`config.mk`:
```
export PLATFORM = asap7
export DESIGN_NAME = fetch_unit_32
export DESIGN_NICKNAME = d
export VERILOG_FILES = /design/src/rtl/mips_pkg.sv /design/src/rtl/pc_reg_32.sv /design/src/rtl/fetch_unit_32.sv
export SDC_FILE = /design/constraint.sdc
export NUM_CORES = 1
export LEC_CHECK = 0
export BUFFER_PORTS_ARGS = -buffer_cell BUFx2_ASAP7_75t_R
export CORE_UTILIZATION = 54
export CORNER = BC
export CTS_BUF_LIST = BUFx2_ASAP7_75t_R BUFx4_ASAP7_75t_R BUFx8_ASAP7_75t_R
export CTS_CLUSTER_SIZE = 30
export DETAILED_ROUTE_END_ITERATION = 16
export GPL_ROUTABILITY_DRIVEN = 0
export PLACE_DENSITY = 0.88
export SETUP_SLACK_MARGIN = 10.0
export SLEW_MARGIN = 20
export SYNTH_ARGS = -nofsm -noshare
export SYNTH_HDL_FRONTEND = slang
export SYNTH_SLANG_ARGS = --single-unit
```
`constraint.sdc`:
```
# times in ps, capacitances in fF
create_clock -name clock -period 295 [get_ports clock]
set_input_delay 59 -clock clock [delete_from_list [all_inputs] [get_ports clock]]
set_output_delay 59 -clock clock [all_outputs]
set_load 2 [all_outputs]
```
`src/rtl/mips_pkg.sv`:
```
// mips_pkg: shared fetch FSM state type and datapath constants.
package mips_pkg;
  localparam int WORD_W = 32;
  localparam logic [WORD_W-1:0] PC_INCREMENT = 32'd4;
  typedef enum logic [1:0] {IDLE, FETCH, HOLD} fetch_state_t;
endpackage

```
`src/rtl/pc_reg_32.sv`:
```
// pc_reg_32: program counter with async reset, load and modulo-2^32 increment.
module pc_reg_32 import mips_pkg::*; #(
  parameter logic [WORD_W-1:0] RESET_PC = 32'h0000_0000
) (
  input  logic              clock,
  input  logic              reset_n,
  input  logic              load,
  input  logic [WORD_W-1:0] load_value,
  input  logic              inc,
  output logic [WORD_W-1:0] pc
);
  always_ff @(posedge clock or negedge reset_n)
    if (!reset_n) pc <= RESET_PC;
    else pc <= load ? load_value : inc ? pc + PC_INCREMENT : pc;
endmodule

```
`src/rtl/fetch_unit_32.sv`:
```
// fetch_unit_32: IDLE/FETCH/HOLD instruction fetch with redirect priority.
// Define FETCH_ALIGN_CHECK_EN to trap misaligned redirect targets instead of masking them.
module fetch_unit_32 import mips_pkg::*; #(
  parameter logic [WORD_W-1:0] RESET_PC = 32'h0000_0000
) (
  input  logic              clock,
  input  logic              reset_n,
  output logic              imem_req,
  output logic [WORD_W-1:0] imem_addr,
  input  logic              imem_ready,
  input  logic [WORD_W-1:0] imem_rdata,
  output logic              instr_valid,
  input  logic              instr_ready,
  output logic [WORD_W-1:0] instr,
  output logic [WORD_W-1:0] instr_pc,
  output logic [WORD_W-1:0] pc_plus4,
  input  logic              redirect_valid,
  input  logic [WORD_W-1:0] redirect_target,
  output logic              err_misaligned
);
  fetch_state_t state;
  logic [WORD_W-1:0] pc, target;
  logic bad_target;
`ifdef FETCH_ALIGN_CHECK_EN
  assign target = redirect_target;
  assign bad_target = |redirect_target[1:0];
  always_ff @(posedge clock or negedge reset_n)
    if (!reset_n) err_misaligned <= 1'b0;
    else if (redirect_valid && bad_target) err_misaligned <= 1'b1;
`else
  assign target = redirect_target & ~32'd3;
  assign bad_target = 1'b0;
  assign err_misaligned = 1'b0;
`endif
  pc_reg_32 #(.RESET_PC(RESET_PC)) u_pc (
    .clock      (clock),
    .reset_n    (reset_n),
    .load       (redirect_valid && !bad_target),
    .load_value (target),
    .inc        (!redirect_valid && imem_req && imem_ready),
    .pc         (pc)
  );
  assign imem_addr = pc;
  assign pc_plus4 = instr_pc + PC_INCREMENT;
  // A redirect discards any in-flight or held word and restarts fetch.
  always_ff @(posedge clock or negedge reset_n)
    if (!reset_n) begin
      state       <= IDLE;
      imem_req    <= 1'b0;
      instr_valid <= 1'b0;
      instr       <= '0;
      instr_pc    <= '0;
    end else if (redirect_valid) begin
      state       <= FETCH;
      imem_req    <= 1'b1;
      instr_valid <= 1'b0;
    end else case (state)
      IDLE: begin
        state    <= FETCH;
        imem_req <= 1'b1;
      end
      FETCH: if (imem_ready) begin
        state       <= HOLD;
        imem_req    <= 1'b0;
        instr_valid <= 1'b1;
        instr       <= imem_rdata;
        instr_pc    <= pc;
      end
      HOLD: if (instr_ready) begin
        state       <= FETCH;
        imem_req    <= 1'b1;
        instr_valid <= 1'b0;
      end
      default: begin
        state       <= IDLE;
        imem_req    <= 1'b0;
        instr_valid <= 1'b0;
      end
    endcase
endmodule

```
`asap7_excerpts/config.mk`:
```
# From asap7/config.mk (excerpt)
# A value set with ?= is a default, which the design's own settings replace.
export DONT_USE_CELLS          = *x1p*_ASAP7* *xp*_ASAP7*
export DONT_USE_CELLS          += SDF* ICG*
export PLACE_DENSITY ?= 0.60
export MIN_ROUTING_LAYER       ?= M2
export MIN_CLK_ROUTING_LAYER   ?= M4
export MAX_ROUTING_LAYER       ?= M7
```
`asap7_excerpts/tech.lef`:
```
# From asap7/lef/asap7_tech_1x_201209.lef (excerpt)
LAYER M2
  TYPE ROUTING ;
  DIRECTION HORIZONTAL ;
  WIDTH 0.018 ;
  PITCH 0.045 0.036 ;
END M2
LAYER M3
  TYPE ROUTING ;
  DIRECTION VERTICAL ;
  PITCH 0.036 ;
  WIDTH 0.018 ;
END M3
LAYER M4
  TYPE ROUTING ;
  DIRECTION HORIZONTAL ;
  PITCH 0.048 ;
  WIDTH 0.024 ;
END M4
LAYER M5
  TYPE ROUTING ;
  DIRECTION VERTICAL ;
  PITCH 0.048 ;
  WIDTH 0.024 ;
END M5
LAYER M6
  TYPE ROUTING ;
  DIRECTION HORIZONTAL ;
  PITCH 0.064 ;
  WIDTH 0.032 ;
END M6
LAYER M7
  TYPE ROUTING ;
  DIRECTION VERTICAL ;
  PITCH 0.064 ;
  WIDTH 0.032 ;
  TYPE ROUTING ;
  DIRECTION VERTICAL ;
END M7
# From asap7/lef/asap7sc7p5t_28_R_1x_220121a.lef (excerpt)
SITE asap7sc7p5t
  CLASS CORE ;
  SIZE 0.054 BY 0.270 ;
END asap7sc7p5t
```
`asap7_excerpts/setRC.tcl`:
```
# From asap7/setRC.tcl (excerpt)
# Resistance in kohm and capacitance in fF, per um of wire. Final timing uses extracted values instead.
set_layer_rc -layer M2 -resistance 4.62311E-02 -capacitance 1.84542E-01
set_layer_rc -layer M3 -resistance 3.63251E-02 -capacitance 1.53955E-01
set_layer_rc -layer M4 -resistance 2.03083E-02 -capacitance 1.89434E-01
set_layer_rc -layer M5 -resistance 1.93005E-02 -capacitance 1.71593E-01
set_layer_rc -layer M6 -resistance 1.18619E-02 -capacitance 1.76146E-01
set_layer_rc -layer M7 -resistance 1.25311E-02 -capacitance 1.47030E-01
set_wire_rc -signal -resistance 3.23151E-02 -capacitance 1.73323E-01
set_wire_rc -clock -resistance 5.13971E-02 -capacitance 1.44549E-01
```
`asap7_excerpts/cells.lib`:
```
/* An excerpt, not the whole library; the values are those that the flow read. Cells: for some kinds
   of gate, the type with the most instances after synthesis of the first run. It also covers part
   of the worst setup path after layout of the first run. Some of that path's arcs have their delay
   table, with only the index points near the path's slews and loads. Of an arc's conditions, only
   those that set its delay on the path are kept. Further tables are examples, with their first few
   index points only. All files have the units and conditions of the first. Everything else is left
   out. */
/* asap7/lib/NLDM/asap7sc7p5t_AO_RVT_FF_nldm_211120.lib.gz */
library (asap7sc7p5t_AO_RVT_FF_nldm_211120) {
  delay_model : table_lookup;
  capacitive_load_unit (1,ff);
  leakage_power_unit : "1pW";
  time_unit : "1ps";
  voltage_unit : "1V";
  input_threshold_pct_fall : 50;
  input_threshold_pct_rise : 50;
  nom_temperature : 0;
  nom_voltage : 0.77;
  output_threshold_pct_fall : 50;
  output_threshold_pct_rise : 50;
  slew_lower_threshold_pct_fall : 10;
  slew_lower_threshold_pct_rise : 10;
  slew_upper_threshold_pct_fall : 90;
  slew_upper_threshold_pct_rise : 90;
  operating_conditions (PVT_0P77V_0C) {
    process : 1;
    temperature : 0;
    voltage : 0.77;
  }
  cell (AO21x1_ASAP7_75t_R) {
    area : 0.08748;
    leakage_power () {
      value : 82.0151;
    }
    pin (Y) {
      direction : output;
      function : "(A1 * A2) + (B)";
      max_capacitance : 46.08;
    }
    pin (A1) {
      direction : input;
      capacitance : 0.620008;
    }
    pin (A2) {
      direction : input;
      capacitance : 0.634173;
    }
    pin (B) {
      direction : input;
      capacitance : 0.634463;
    }
  }
}
/* asap7/lib/NLDM/asap7sc7p5t_INVBUF_RVT_FF_nldm_220122.lib.gz */
library (asap7sc7p5t_INVBUF_RVT_FF_nldm_211120) {
  lu_table_template (delay_template_7x7_x1) {
    variable_1 : input_net_transition;
    variable_2 : total_output_net_capacitance;
  }
  cell (BUFx3_ASAP7_75t_R) {
    area : 0.08748;
    pin (Y) {
      direction : output;
      function : "A";
      max_capacitance : 92.16;
      timing () {
        related_pin : "A";
        timing_sense : positive_unate;
        timing_type : combinational;
        cell_fall (delay_template_7x7_x1) {
          index_1 ("10, 20");
          index_2 ("1.44, 2.88");
          values ( \
            "13.7892, 15.4008", \
            "16.8735, 18.4813" \
          );
        }
      }
    }
    pin (A) {
      direction : input;
      capacitance : 0.693513;
    }
  }
  cell (INVx1_ASAP7_75t_R) {
    area : 0.04374;
    leakage_power () {
      value : 32.6162;
    }
    pin (Y) {
      direction : output;
      function : "!A";
      max_capacitance : 46.08;
    }
    pin (A) {
      direction : input;
      capacitance : 0.683716;
    }
  }
}
/* asap7/lib/NLDM/asap7sc7p5t_OA_RVT_FF_nldm_211120.lib.gz */
library (asap7sc7p5t_OA_RVT_FF_nldm_211120) {
  cell (OA21x2_ASAP7_75t_R) {
    area : 0.10206;
    leakage_power () {
      value : 118.393;
    }
    pin (Y) {
      direction : output;
      function : "(A1 * B) + (A2 * B)";
      max_capacitance : 92.16;
    }
    pin (A1) {
      direction : input;
      capacitance : 0.618357;
    }
    pin (A2) {
      direction : input;
      capacitance : 0.64849;
    }
    pin (B) {
      direction : input;
      capacitance : 0.636321;
    }
  }
}
/* asap7/lib/NLDM/asap7sc7p5t_SIMPLE_RVT_FF_nldm_211120.lib.gz */
library (asap7sc7p5t_SIMPLE_RVT_FF_nldm_250407) {
  lu_table_template (delay_template_7x7) {
    variable_1 : input_net_transition;
    variable_2 : total_output_net_capacitance;
  }
  cell (OR3x2_ASAP7_75t_R) {
    area : 0.10206;
    pin (Y) {
      direction : output;
      function : "(A) + (B) + (C)";
      max_capacitance : 92.16;
      timing () {
        related_pin : "B";
        timing_sense : positive_unate;
        timing_type : combinational;
        cell_fall (delay_template_7x7) {
          index_1 ("5, 10, 20");
          index_2 ("1.44, 2.88, 5.76, 11.52");
          values ( \
            "23.9023, 26.8267, 31.5432, 39.4717", \
            "24.965, 27.8852, 32.607, 40.5387", \
            "27.2098, 30.1221, 34.8466, 42.7785" \
          );
        }
      }
      timing () {
        related_pin : "C";
        timing_sense : positive_unate;
        timing_type : combinational;
        cell_fall (delay_template_7x7) {
          index_1 ("20, 40");
          index_2 ("1.44, 2.88, 5.76");
          values ( \
            "27.023, 29.9376, 34.6591", \
            "29.9781, 32.9546, 37.7433" \
          );
        }
      }
    }
    pin (A) {
      direction : input;
      capacitance : 0.654571;
    }
    pin (B) {
      direction : input;
      capacitance : 0.613134;
    }
    pin (C) {
      direction : input;
      capacitance : 0.643408;
    }
  }
  cell (OR4x2_ASAP7_75t_R) {
    area : 0.11664;
    pin (Y) {
      direction : output;
      function : "(A) + (B) + (C) + (D)";
      max_capacitance : 92.16;
      timing () {
        related_pin : "C";
        timing_sense : positive_unate;
        timing_type : combinational;
        cell_fall (delay_template_7x7) {
          index_1 ("20, 40, 80");
          index_2 ("2.88, 5.76, 11.52");
          values ( \
            "37.0467, 42.2917, 50.8846", \
            "40.4303, 45.6838, 54.2735", \
            "45.891, 51.3268, 60.1022" \
          );
        }
      }
    }
    pin (A) {
      direction : input;
      capacitance : 0.656953;
    }
    pin (B) {
      direction : input;
      capacitance : 0.61397;
    }
    pin (C) {
      direction : input;
      capacitance : 0.611683;
    }
    pin (D) {
      direction : input;
      capacitance : 0.629715;
    }
  }
  cell (OR5x2_ASAP7_75t_R) {
    area : 0.13122;
    pin (Y) {
      direction : output;
      function : "(A) + (B) + (C) + (D) + (E)";
      max_capacitance : 92.16;
      timing () {
        related_pin : "E";
        timing_sense : positive_unate;
        timing_type : combinational;
        cell_fall (delay_template_7x7) {
          index_1 ("10, 20");
          index_2 ("1.44, 2.88, 5.76");
          values ( \
            "39.629, 43.2119, 48.9314", \
            "41.0687, 44.6497, 50.3752" \
          );
        }
      }
    }
    pin (A) {
      direction : input;
      capacitance : 0.567263;
    }
    pin (B) {
      direction : input;
      capacitance : 0.522543;
    }
    pin (C) {
      direction : input;
      capacitance : 0.520554;
    }
    pin (D) {
      direction : input;
      capacitance : 0.52043;
    }
    pin (E) {
      direction : input;
      capacitance : 0.562403;
    }
  }
  cell (XNOR2x1_ASAP7_75t_R) {
    area : 0.17496;
    pin (Y) {
      direction : output;
      function : "(A * B) + (!A * !B)";
      max_capacitance : 46.08;
      timing () {
        related_pin : "B";
        timing_sense : positive_unate;
        timing_type : combinational;
        when : "A";
        cell_fall (delay_template_7x7) {
          index_1 ("5, 10, 20");
          index_2 ("0.72, 1.44");
          values ( \
            "12.7984, 14.541", \
            "14.4769, 16.2106", \
            "17.4439, 19.1772" \
          );
        }
      }
    }
    pin (A) {
      direction : input;
      capacitance : 1.68122;
    }
    pin (B) {
      direction : input;
      capacitance : 1.69924;
    }
  }
}
/* asap7/lib/NLDM/asap7sc7p5t_SEQ_RVT_FF_nldm_220123.lib */
library (asap7sc7p5t_SEQ_RVT_FF_nldm_220123) {
  lu_table_template (delay_template_7x7) {
    variable_1 : input_net_transition;
    variable_2 : total_output_net_capacitance;
  }
  power_lut_template (passive_power_template_7x1) {
    variable_1 : input_transition_time;
  }
  cell (DFFASRHQNx1_ASAP7_75t_R) {
    area : 0.37908;
    leakage_power () {
      value : 190.671;
    }
    pin (QN) {
      direction : output;
      function : "IQN";
      max_capacitance : 46.08;
      timing () {
        related_pin : "CLK";
        timing_sense : non_unate;
        timing_type : rising_edge;
        cell_fall (delay_template_7x7) {
          index_1 ("5, 10, 20, 40");
          index_2 ("0.72, 1.44, 2.88");
          values ( \
            "36.5224, 40.4407, 46.7566", \
            "38.0546, 41.9779, 48.2945", \
            "40.8568, 44.7739, 51.0991", \
            "45.0069, 48.9207, 55.2367" \
          );
        }
      }
    }
    pin (CLK) {
      direction : input;
      capacitance : 0.503152;
      internal_power () {
        when : "(!D * !RESETN * !SETN * !QN)";
        rise_power (passive_power_template_7x1) {
          index_1 ("5, 10");
          values ( \
            "0.3345, 0.32966" \
          );
        }
      }
    }
    pin (D) {
      direction : input;
      capacitance : 0.623429;
    }
    pin (RESETN) {
      direction : input;
      capacitance : 0.802909;
    }
    pin (SETN) {
      direction : input;
      capacitance : 1.16446;
    }
    ff (IQN,IQNN) {
      clear : "!SETN";
      clocked_on : "CLK";
      next_state : "!D";
      preset : "!RESETN";
    }
  }
}
```
**The excerpt's cells in the synthesized netlist of the first run**

Instances and area:

| cell type | count | area of all instances (um^2) |
|---|---|---|
| INVx1 | 99 | 4.330 |
| DFFASRHQNx1 | 95 | 36.013 |
| AO21x1 | 87 | 7.611 |
| OA21x2 | 36 | 3.674 |
| XNOR2x1 | 6 | 1.050 |
| BUFx3 | 2 | 0.175 |
| OR5x2 | 1 | 0.131 |
| OR4x2 | 1 | 0.117 |
| OR3x2 | 1 | 0.102 |
| types not in the excerpt (27) | 252 | 25.909 |
| total | 580 | 79.111 |

**Slew, load and delay along the final worst setup path of the first run**

Loads are pin plus wire capacitance. Wire resistance can move a delay away from a plain table lookup.

- Path kind: reg-to-output
- Launch clock arrival: 48.2 ps

Arc by arc:

| cell type | arc | edges | input wire delay (ps) | input slew (ps) | fanout | load (fF) | cell delay (ps) | output arrival (ps) |
|---|---|---|---|---|---|---|---|---|
| DFFASRHQNx1 | CLK to QN | rise to fall | 0.0 | 19.8 | 2 | 1.49 | 44.9 | 93.1 |
| OR5x2 | E to Y | fall to fall | 0.1 | 19.3 | 2 | 1.70 | 41.6 | 134.8 |
| OR3x2 | B to Y | fall to fall | 0.2 | 14.4 | 4 | 4.55 | 31.1 | 166.1 |
| OR4x2 | C to Y | fall to fall | 1.2 | 20.1 | 6 | 5.70 | 41.8 | 209.0 |
| OR3x2 | C to Y | fall to fall | 0.7 | 24.3 | 2 | 2.54 | 29.8 | 239.5 |
| XNOR2x1 | B to Y | fall to fall | 0.2 | 13.6 | 1 | 1.20 | 16.6 | 256.3 |
| BUFx3 | A to Y | fall to fall | 0.2 | 11.9 | 1 | 2.18 | 15.1 | 271.6 |

- Data arrival time: 271.8 ps
- Data required time: 236.0 ps
- Slack: -35.8 ps

==> results of run 1 <==
==> final timing paths <==
kind / startpoint / end / slack (ps) / depth (start not counted)
setup / recovery: instr_pc[6] / pc_plus4[21] / -36 / 6
hold / removal: redirect_target[19] / u_pc.pc[19] / 20 / 3
setup reg to reg: state[0] / instr_pc[24] / 38 / 5
hold reg to reg: instr[15] / instr[15] / 48 / 2
max in group asynchronous: reset_n / u_pc.pc[19] / 217 / 2
min in group asynchronous: reset_n / instr[26] / 26 / 2
==> cells by family (layout without fill, tap and decap cells) <==
kind of cell              after synthesis  after routing  synth area share, %
DFF                                    95             95                 45.5
buffers and inverters                 140            345                 9.62
other                                   2            102                0.111
xor gates and xnor gates               35             35                 7.21
AOI/OAI and AO/OA                     151            151                 18.6
and+or+nand+nor                       157            157                 18.9
==> per-stage QoR <==
| step | utilization, % | instance area [sq um] | hold WS (ps) |
|---|---|---|---|
| 4_1_cts | 71.0 | 102 | 18.9 |
| 3_5_place_dp | 69.2 | 99.0 | 47.6 |
| 5_1_grt | 71.9 | 103 | 17.0 |
| 3_3_place_gp | 69.2 | 99.0 | 47.5 |
| 6_report | 71.9 | 103 | 19.6 |
| 2_1_floorplan | - | 83.5 | 42.1 |
==> timing repair <==
item / 4_1_cts / 5_1_grt
endpoints found under the hold margin: 0 / 0
resized for setup: 22 / 19
endpoints found under the setup margin: 21 / 23
cloned: 0 / 0
setup buffers: 6 / 9
hold buffers: 0 / 0
pin swaps: 16 / 18
==> flip-flops by register name, indices dropped and copies added, names as in the netlist <==
signal / cells
state: 2
instr: 32
u_pc.pc: 30
instr_pc: 30
instr_valid: 1
==> layout by cell type, fill, tap and decap left out, types with 2 or more instances in the layout <==
master / instances
BUFx2: 169
INVx1: 99
DFFASRHQNx1: 95
TIEHIx1: 95
AO21x1: 87
BUFx3: 54
OA21x2: 36
AND3x1: 36
XNOR2x2: 28
AND2x2: 24
OR4x1: 23
OR3x1: 22
OAI21x1: 15
OR5x1: 14
NOR2x1: 10
BUFx4: 9
BUFx6f: 9
OR2x2: 8
TIELOx1: 7
XNOR2x1: 6
NAND2x1: 4
NOR3x1: 3
AOI21x1: 3
OA211x2: 3
OR3x2: 2
OR4x2: 2
OR2x4: 2
OR3x4: 2
AO22x1: 2
AO32x1: 2
INVx3: 2
BUFx8: 2
==> worst register-to-register path: cells and delay by family (launching register included) <==
kind,cells,stage delay (ps)
buffers and inverters,2,68
AO/OA/AOI/OAI,2,87
AND/OR/NAND/NOR,1,31
flip-flops,1,59
==> power breakdown <==
part	internal, mW	total, mW	switching (mW)	leakage (nW)
registers	0.520	0.583	0.0628	11.1
logic	0.360	0.686	0.326	40.9
clock network	0.117	0.276	0.159	1.21
total	0.996	1.54	0.548	53.3
==> cell type report <==
cell class	count	area share [%]
inverters	99	4.21
repair buffers	230	17.7
well taps	88	2.50
clock buffers	13	1.38
tie cells	102	4.34
flip-flops and latches	95	35.0
multi-input cells	343	34.6
clock inverters	3	0.199
==> cells in the mapped netlist, types with 5 or more instances <==
cell,number,area [sq um]
DFFASRHQNx1,95,36.0
XNOR2x2,28,4.49
OA21x2,36,3.67
AND3x1,36,3.15
OR2x2,8,0.700
OAI21x1,15,1.75
OR5x1,14,1.63
NOR2x1,10,0.875
NAND2x1,5,0.437
OR4x1,24,2.45
AO21x1,87,7.61
OR3x1,23,2.01
BUFx2,35,2.55
XNOR2x1,6,1.05
INVx1,99,4.33
AND2x2,25,2.19
==> routing by layer <==
metal / share of wire [%] / track usage, %
M7: 0 / 0
M6: 0 / 0
M5: 6.5 / 4.31
M4: 14 / 3.42
M3: 48 / 23.0
M2: 31 / 26.3
==> results.json, run 1 <==
{
  "cp-end-kind": "output port",
  "hold_viol_final": 0,
  "m4_length_um": 277,
  "slew_headroom_pct": 45.7,
  "yosys_warnings": 1,
  "clock_skew_ps": 3.31,
  "die_area_sq_um": 199,
  "worstSetupStartpointType": "flip-flop",
  "area_growth_pct": 29.9,
  "path_cells": "OR5x2 -> OR3x2 -> OR4x2 -> OR3x2 -> XNOR2x1 -> BUFx3",
  "async_flop_share_pct": 100,
  "total_power_mw": 1.54,
  "drc_errors": 0,
  "worst_slew_pin_slew_ps": 174,
  "p_per_area_nw_per_um2": 15000,
  "fillers": 752,
  "synth.avg_cell_area_sq_um": 0.136,
  "synth_top_flop_cell": "DFFASRHQNx1",
  "clock_latency_ps": 49,
  "postRouteWirelength_um": 1930,
  "worst_slack_ps": -35.8,
  "cts_buffers": 9,
  "fin_crit_ps": 331,
  "ys_seq_elements": 95,
  "setup_viol": 23,
  "slowest_stage": "DFFASRHQNx1",
  "rows": 44,
  "io_pins": 200,
  "start_util_pct": 55.3,
  "cp_num_buf_inv": 1,
  "clk_pin_slew_worst_paths_ps": 20,
  "arrival_ps": 272,
  "dp_hpwl_um": 1460,
  "rsz0062_at_grt": "yes",
  "synth.cell_area_sq_um": 79.1,
  "leakage_nw": 53.3,
  "cts_buffer_depth": 2,
  "critPathMaxFanout": 6,
  "root_buffer": "BUFx4",
  "place_ws_ps": 10.9,
  "post_drt_via_cell_ratio": 6.75,
  "syn_inst": 580,
  "routedWlPerCell_um": 1.99,
  "overflow": 0,
  "drtIter0Drc": 226,
  "violations": "negative setup slack",
  "finalNonFillerCells": 973,
  "multi_input_area_sq_um": 35.6,
  "drive_gt1_share_pct": 40.6,
  "drtPass1Iterations": 4,
  "tns_ps": -535,
  "grt.total_usage_pct": 11.6,
  "portBuffers": 190,
  "max_freq_mhz": 3020,
  "cp_slowest_stage_delay_ps": 45,
  "nets": 949,
  "maxSlewViolCount": 0,
  "crit_family": "simple AND/OR/NAND/NOR gates",
  "cts_tree": "done",
  "die_h_um": 14.1,
  "vdd_drop_max_mv": 4.20,
  "status": "finished, violations left",
  "timing.final.crit_share_pct": 112,
  "grt_pass1_vias": 5940,
  "final-seq-area_sq_um": 36.0,
  "die_x_um": 14.1,
  "post-place-cells": 943,
  "routed-wl-m3_um": 922,
  "grt_max_degree": 64,
  "core_area_sq_um": 143,
  "ys_seq_area_share_pct": 45.5,
  "grt_pass1_wl_um": 2950,
  "drv_cap": 0,
  "htree_levels": 3,
  "cp.required_ps": 236,
  "cp_common_cell": "OR3x2",
  "cts.sinks": 95,
  "antenna_cells": 0,
  "synthDistinctLibCells": 36,
  "path_class": "flip-flop to output port",
  "hp-class": "input pin to flip-flop",
  "final_antenna_net_count": 0,
  "m2_length_um": 608,
  "vias": 6571
}
(Power assumes the default switching activity.)
==> run 2, diff against run 1 <==
--- a/config.mk
+++ b/config.mk
@@ -17,4 +17,6 @@
 export SLEW_MARGIN = 20
 export SYNTH_ARGS = -nofsm -noshare
 export SYNTH_HDL_FRONTEND = slang
+export SYNTH_HIERARCHICAL = 1
+export SYNTH_MINIMUM_KEEP_SIZE = 0
 export SYNTH_SLANG_ARGS = --single-unit
==> results.json, run 2 <==
{
  "antenna_cells": 0,
  "root_buffer": "BUFx4",
  "synth.most_common_cell": "INVx1",
  "slew_headroom_pct": 50.2,
  "die_area_sq_um": 202,
  "max_freq_mhz": 3300,
  "hold_ws_ps": 19.0,
  "cp_num_buf_inv": 1,
  "ys_top_cells_by_area": "DFFASRHQNx1 47%, AO21x1 10%, NOR2x1 7.9%",
  "vdd_drop_max_mv": 3.79,
  "arrival_ps": 244,
  "final_core_util_pct": 73.4,
  "clock_skew_ps": 4.16,
  "cp_common_cell": "OR5x1",
  "io_pins": 200,
  "reg.largest.list": "instr (32), instr_pc (32), u_pc/pc (32)",
  "nets": 987,
  "dp_hpwl_um": 1430,
  "cts_hold_buf": 0,
  "layout_common_cells": "177 x BUFx2, 107 x INVx1, 99 x DFFASRHQNx1, 99 x TIEHIx1, 93 x AO21x1",
  "place_ws_ps": 17.8,
  "yosys.area.top_type_share_pct": 46.6,
  "yosysTopAreaCell": "DFFASRHQNx1",
  "synth_simple_gate_area_share_pct": 22.5,
  "area_growth_pct": 31.6,
  "fin_crit_ps": 303,
  "grt.total_usage_pct": 11.5,
  "synth_xor_area_share_pct": 5.06,
  "overflow": 0,
  "drive_gt1_share_pct": 37.4,
  "slowest_stage": "DFFASRHQNx1",
  "clk_pin_slew_worst_paths_ps": 22,
  "synth.avg_cell_area_sq_um": 0.135,
  "post_drt_via_cell_ratio": 6.47,
  "routedWlPerCell_um": 1.86,
  "grt_max_degree": 100,
  "grt_pass1_vias": 6070,
  "cts_tree": "done",
  "tns_ps": -65.0,
  "path_class": "flip-flop to output port",
  "rows": 44,
  "drv_cap": 0,
  "die_x_um": 14.2,
  "rsz0062_at_grt": "yes",
  "drc_errors": 0,
  "synthDistinctLibCells": 37,
  "async_flop_share_pct": 100,
  "start_util_pct": 55.7,
  "maxSlewViolCount": 0,
  "mostFrequentLayoutCell": "BUFx2",
  "clock_latency_ps": 49,
  "yosys-top-cells-count": "107 x INVx1, 99 x DFFASRHQNx1, 93 x AO21x1",
  "ys_seq_elements": 99,
  "synthAdderAreaFrac_pct": 0,
  "cts_buffer_depth": 2,
  "grt_pass1_wl_um": 2940,
  "violations": "negative setup slack",
  "worst_slew_pin_slew_ps": 159,
  "portBuffers": 196,
  "vias": 6537,
  "total_power_mw": 1.57,
  "leakage_nw": 51.4,
  "final_antenna_net_count": 0,
  "multi_input_area_sq_um": 35.9,
  "drtIter0Drc": 192,
  "cp-end-kind": "output port",
  "synth_top_flop_cell": "DFFASRHQNx1",
  "setup_viol": 12,
  "path_cells": "OR5x1 -> OR4x2 -> OR5x1 -> XNOR2x1 -> BUFx3",
  "hp-class": "input pin to flip-flop",
  "drtPass1Iterations": 4,
  "die_h_um": 14.2,
  "yosys_warnings": 33,
  "cp_slowest_stage_delay_ps": 45,
  "synth_comb_area_leader": "simple AND/OR/NAND/NOR gates",
  "synth-compound-area-share_pct": 16.7,
  "crit_family": "simple AND/OR/NAND/NOR gates",
  "cp.required_ps": 236,
  "status": "finished, violations left",
  "fillers": 728,
  "p_per_area_nw_per_um2": 14800,
  "ys_seq_area_share_pct": 46.6,
  "final-seq-area_sq_um": 37.5,
  "cts_buffers": 9,
  "critPathMaxFanout": 6,
  "worstSetupStartpointType": "flip-flop",
  "core_area_sq_um": 144,
  "syn_inst": 595,
  "hold_viol_final": 0,
  "synth.cell_area_sq_um": 80.5,
  "postRouteWirelength_um": 1880,
  "htree_levels": 3,
  "timing.final.crit_share_pct": 103,
  "cts.sinks": 99,
  "worst_slack_ps": -8.43
}
run 2: cells by family (layout without fill, tap and decap cells):
logic type / after synthesis / after routing
other: 3 / 102
and+or+nand+nor: 192 / 193
AOI/OAI and AO/OA: 137 / 137
buffers and inverters: 139 / 367
DFF: 99 / 99
xor gates and xnor gates: 25 / 25
run 2: where the power goes:
part	switching, mW	internal (mW)	total, mW
Sequential	0.0845	0.527	0.611
Combinational	0.312	0.344	0.657
Clock	0.168	0.129	0.298
run 2: through the flow:
| step | cells | cell area [sq um] |
|---|---|---|
| floorplan | 694 | 84.8 |
| global placement | 968 | 101 |
| detailed placement | 968 | 101 |
| CTS | 1008 | 106 |
| global route | 1011 | 106 |
| finish | 1011 | 106 |
run 2: final timing paths:
check / cells after the start / from / endpoint / slack, ps
setup / recovery: 5 / instr_pc[2] / pc_plus4[31] / -8
hold / removal: 2 / redirect_target[3] / u_pc/pc[3] / 19
setup reg to reg: 7 / state[0] / u_pc/pc[31] / 37
hold reg to reg: 2 / u_pc/pc[0] / instr_pc[0] / 48
max in group asynchronous: 2 / reset_n / instr_pc[5] / 219
min in group asynchronous: 2 / reset_n / state[1] / 32
run 2: what timing repair did:
action                     4_1_cts  5_1_grt
setup endpoints to repair       20       20
pin swaps                       20       13
resized for setup               24        2
cloned                           1        0
hold endpoints to repair         0        0
setup buffers                   23        3
run 2: per-layer routing:
| metal | wire length [um] | vias to the layer above | GRT usage, % | part of all wire (%) |
|---|---|---|---|---|
| M4 | 270 | 125 | 4.55 | 14 |
| M6 | 0 | 0 | 0 | 0 |
| M7 | 0 | - | 0 | 0 |
| M3 | 905 | 546 | 22.6 | 48 |
| M5 | 119 | 0 | 4.66 | 6.3 |
| M2 | 587 | 3390 | 24.7 | 31 |
| M1 | - | 2476 | - | - |
run 2: layout make-up:
class	instances	area share, %
clock buffers	13	1.43
well taps	88	2.42
repair buffers	243	17.9
inverters	108	4.47
multi-input cells	355	33.9
clock inverters	3	0.234
tie cells	102	4.21
flip-flops and latches	99	35.4
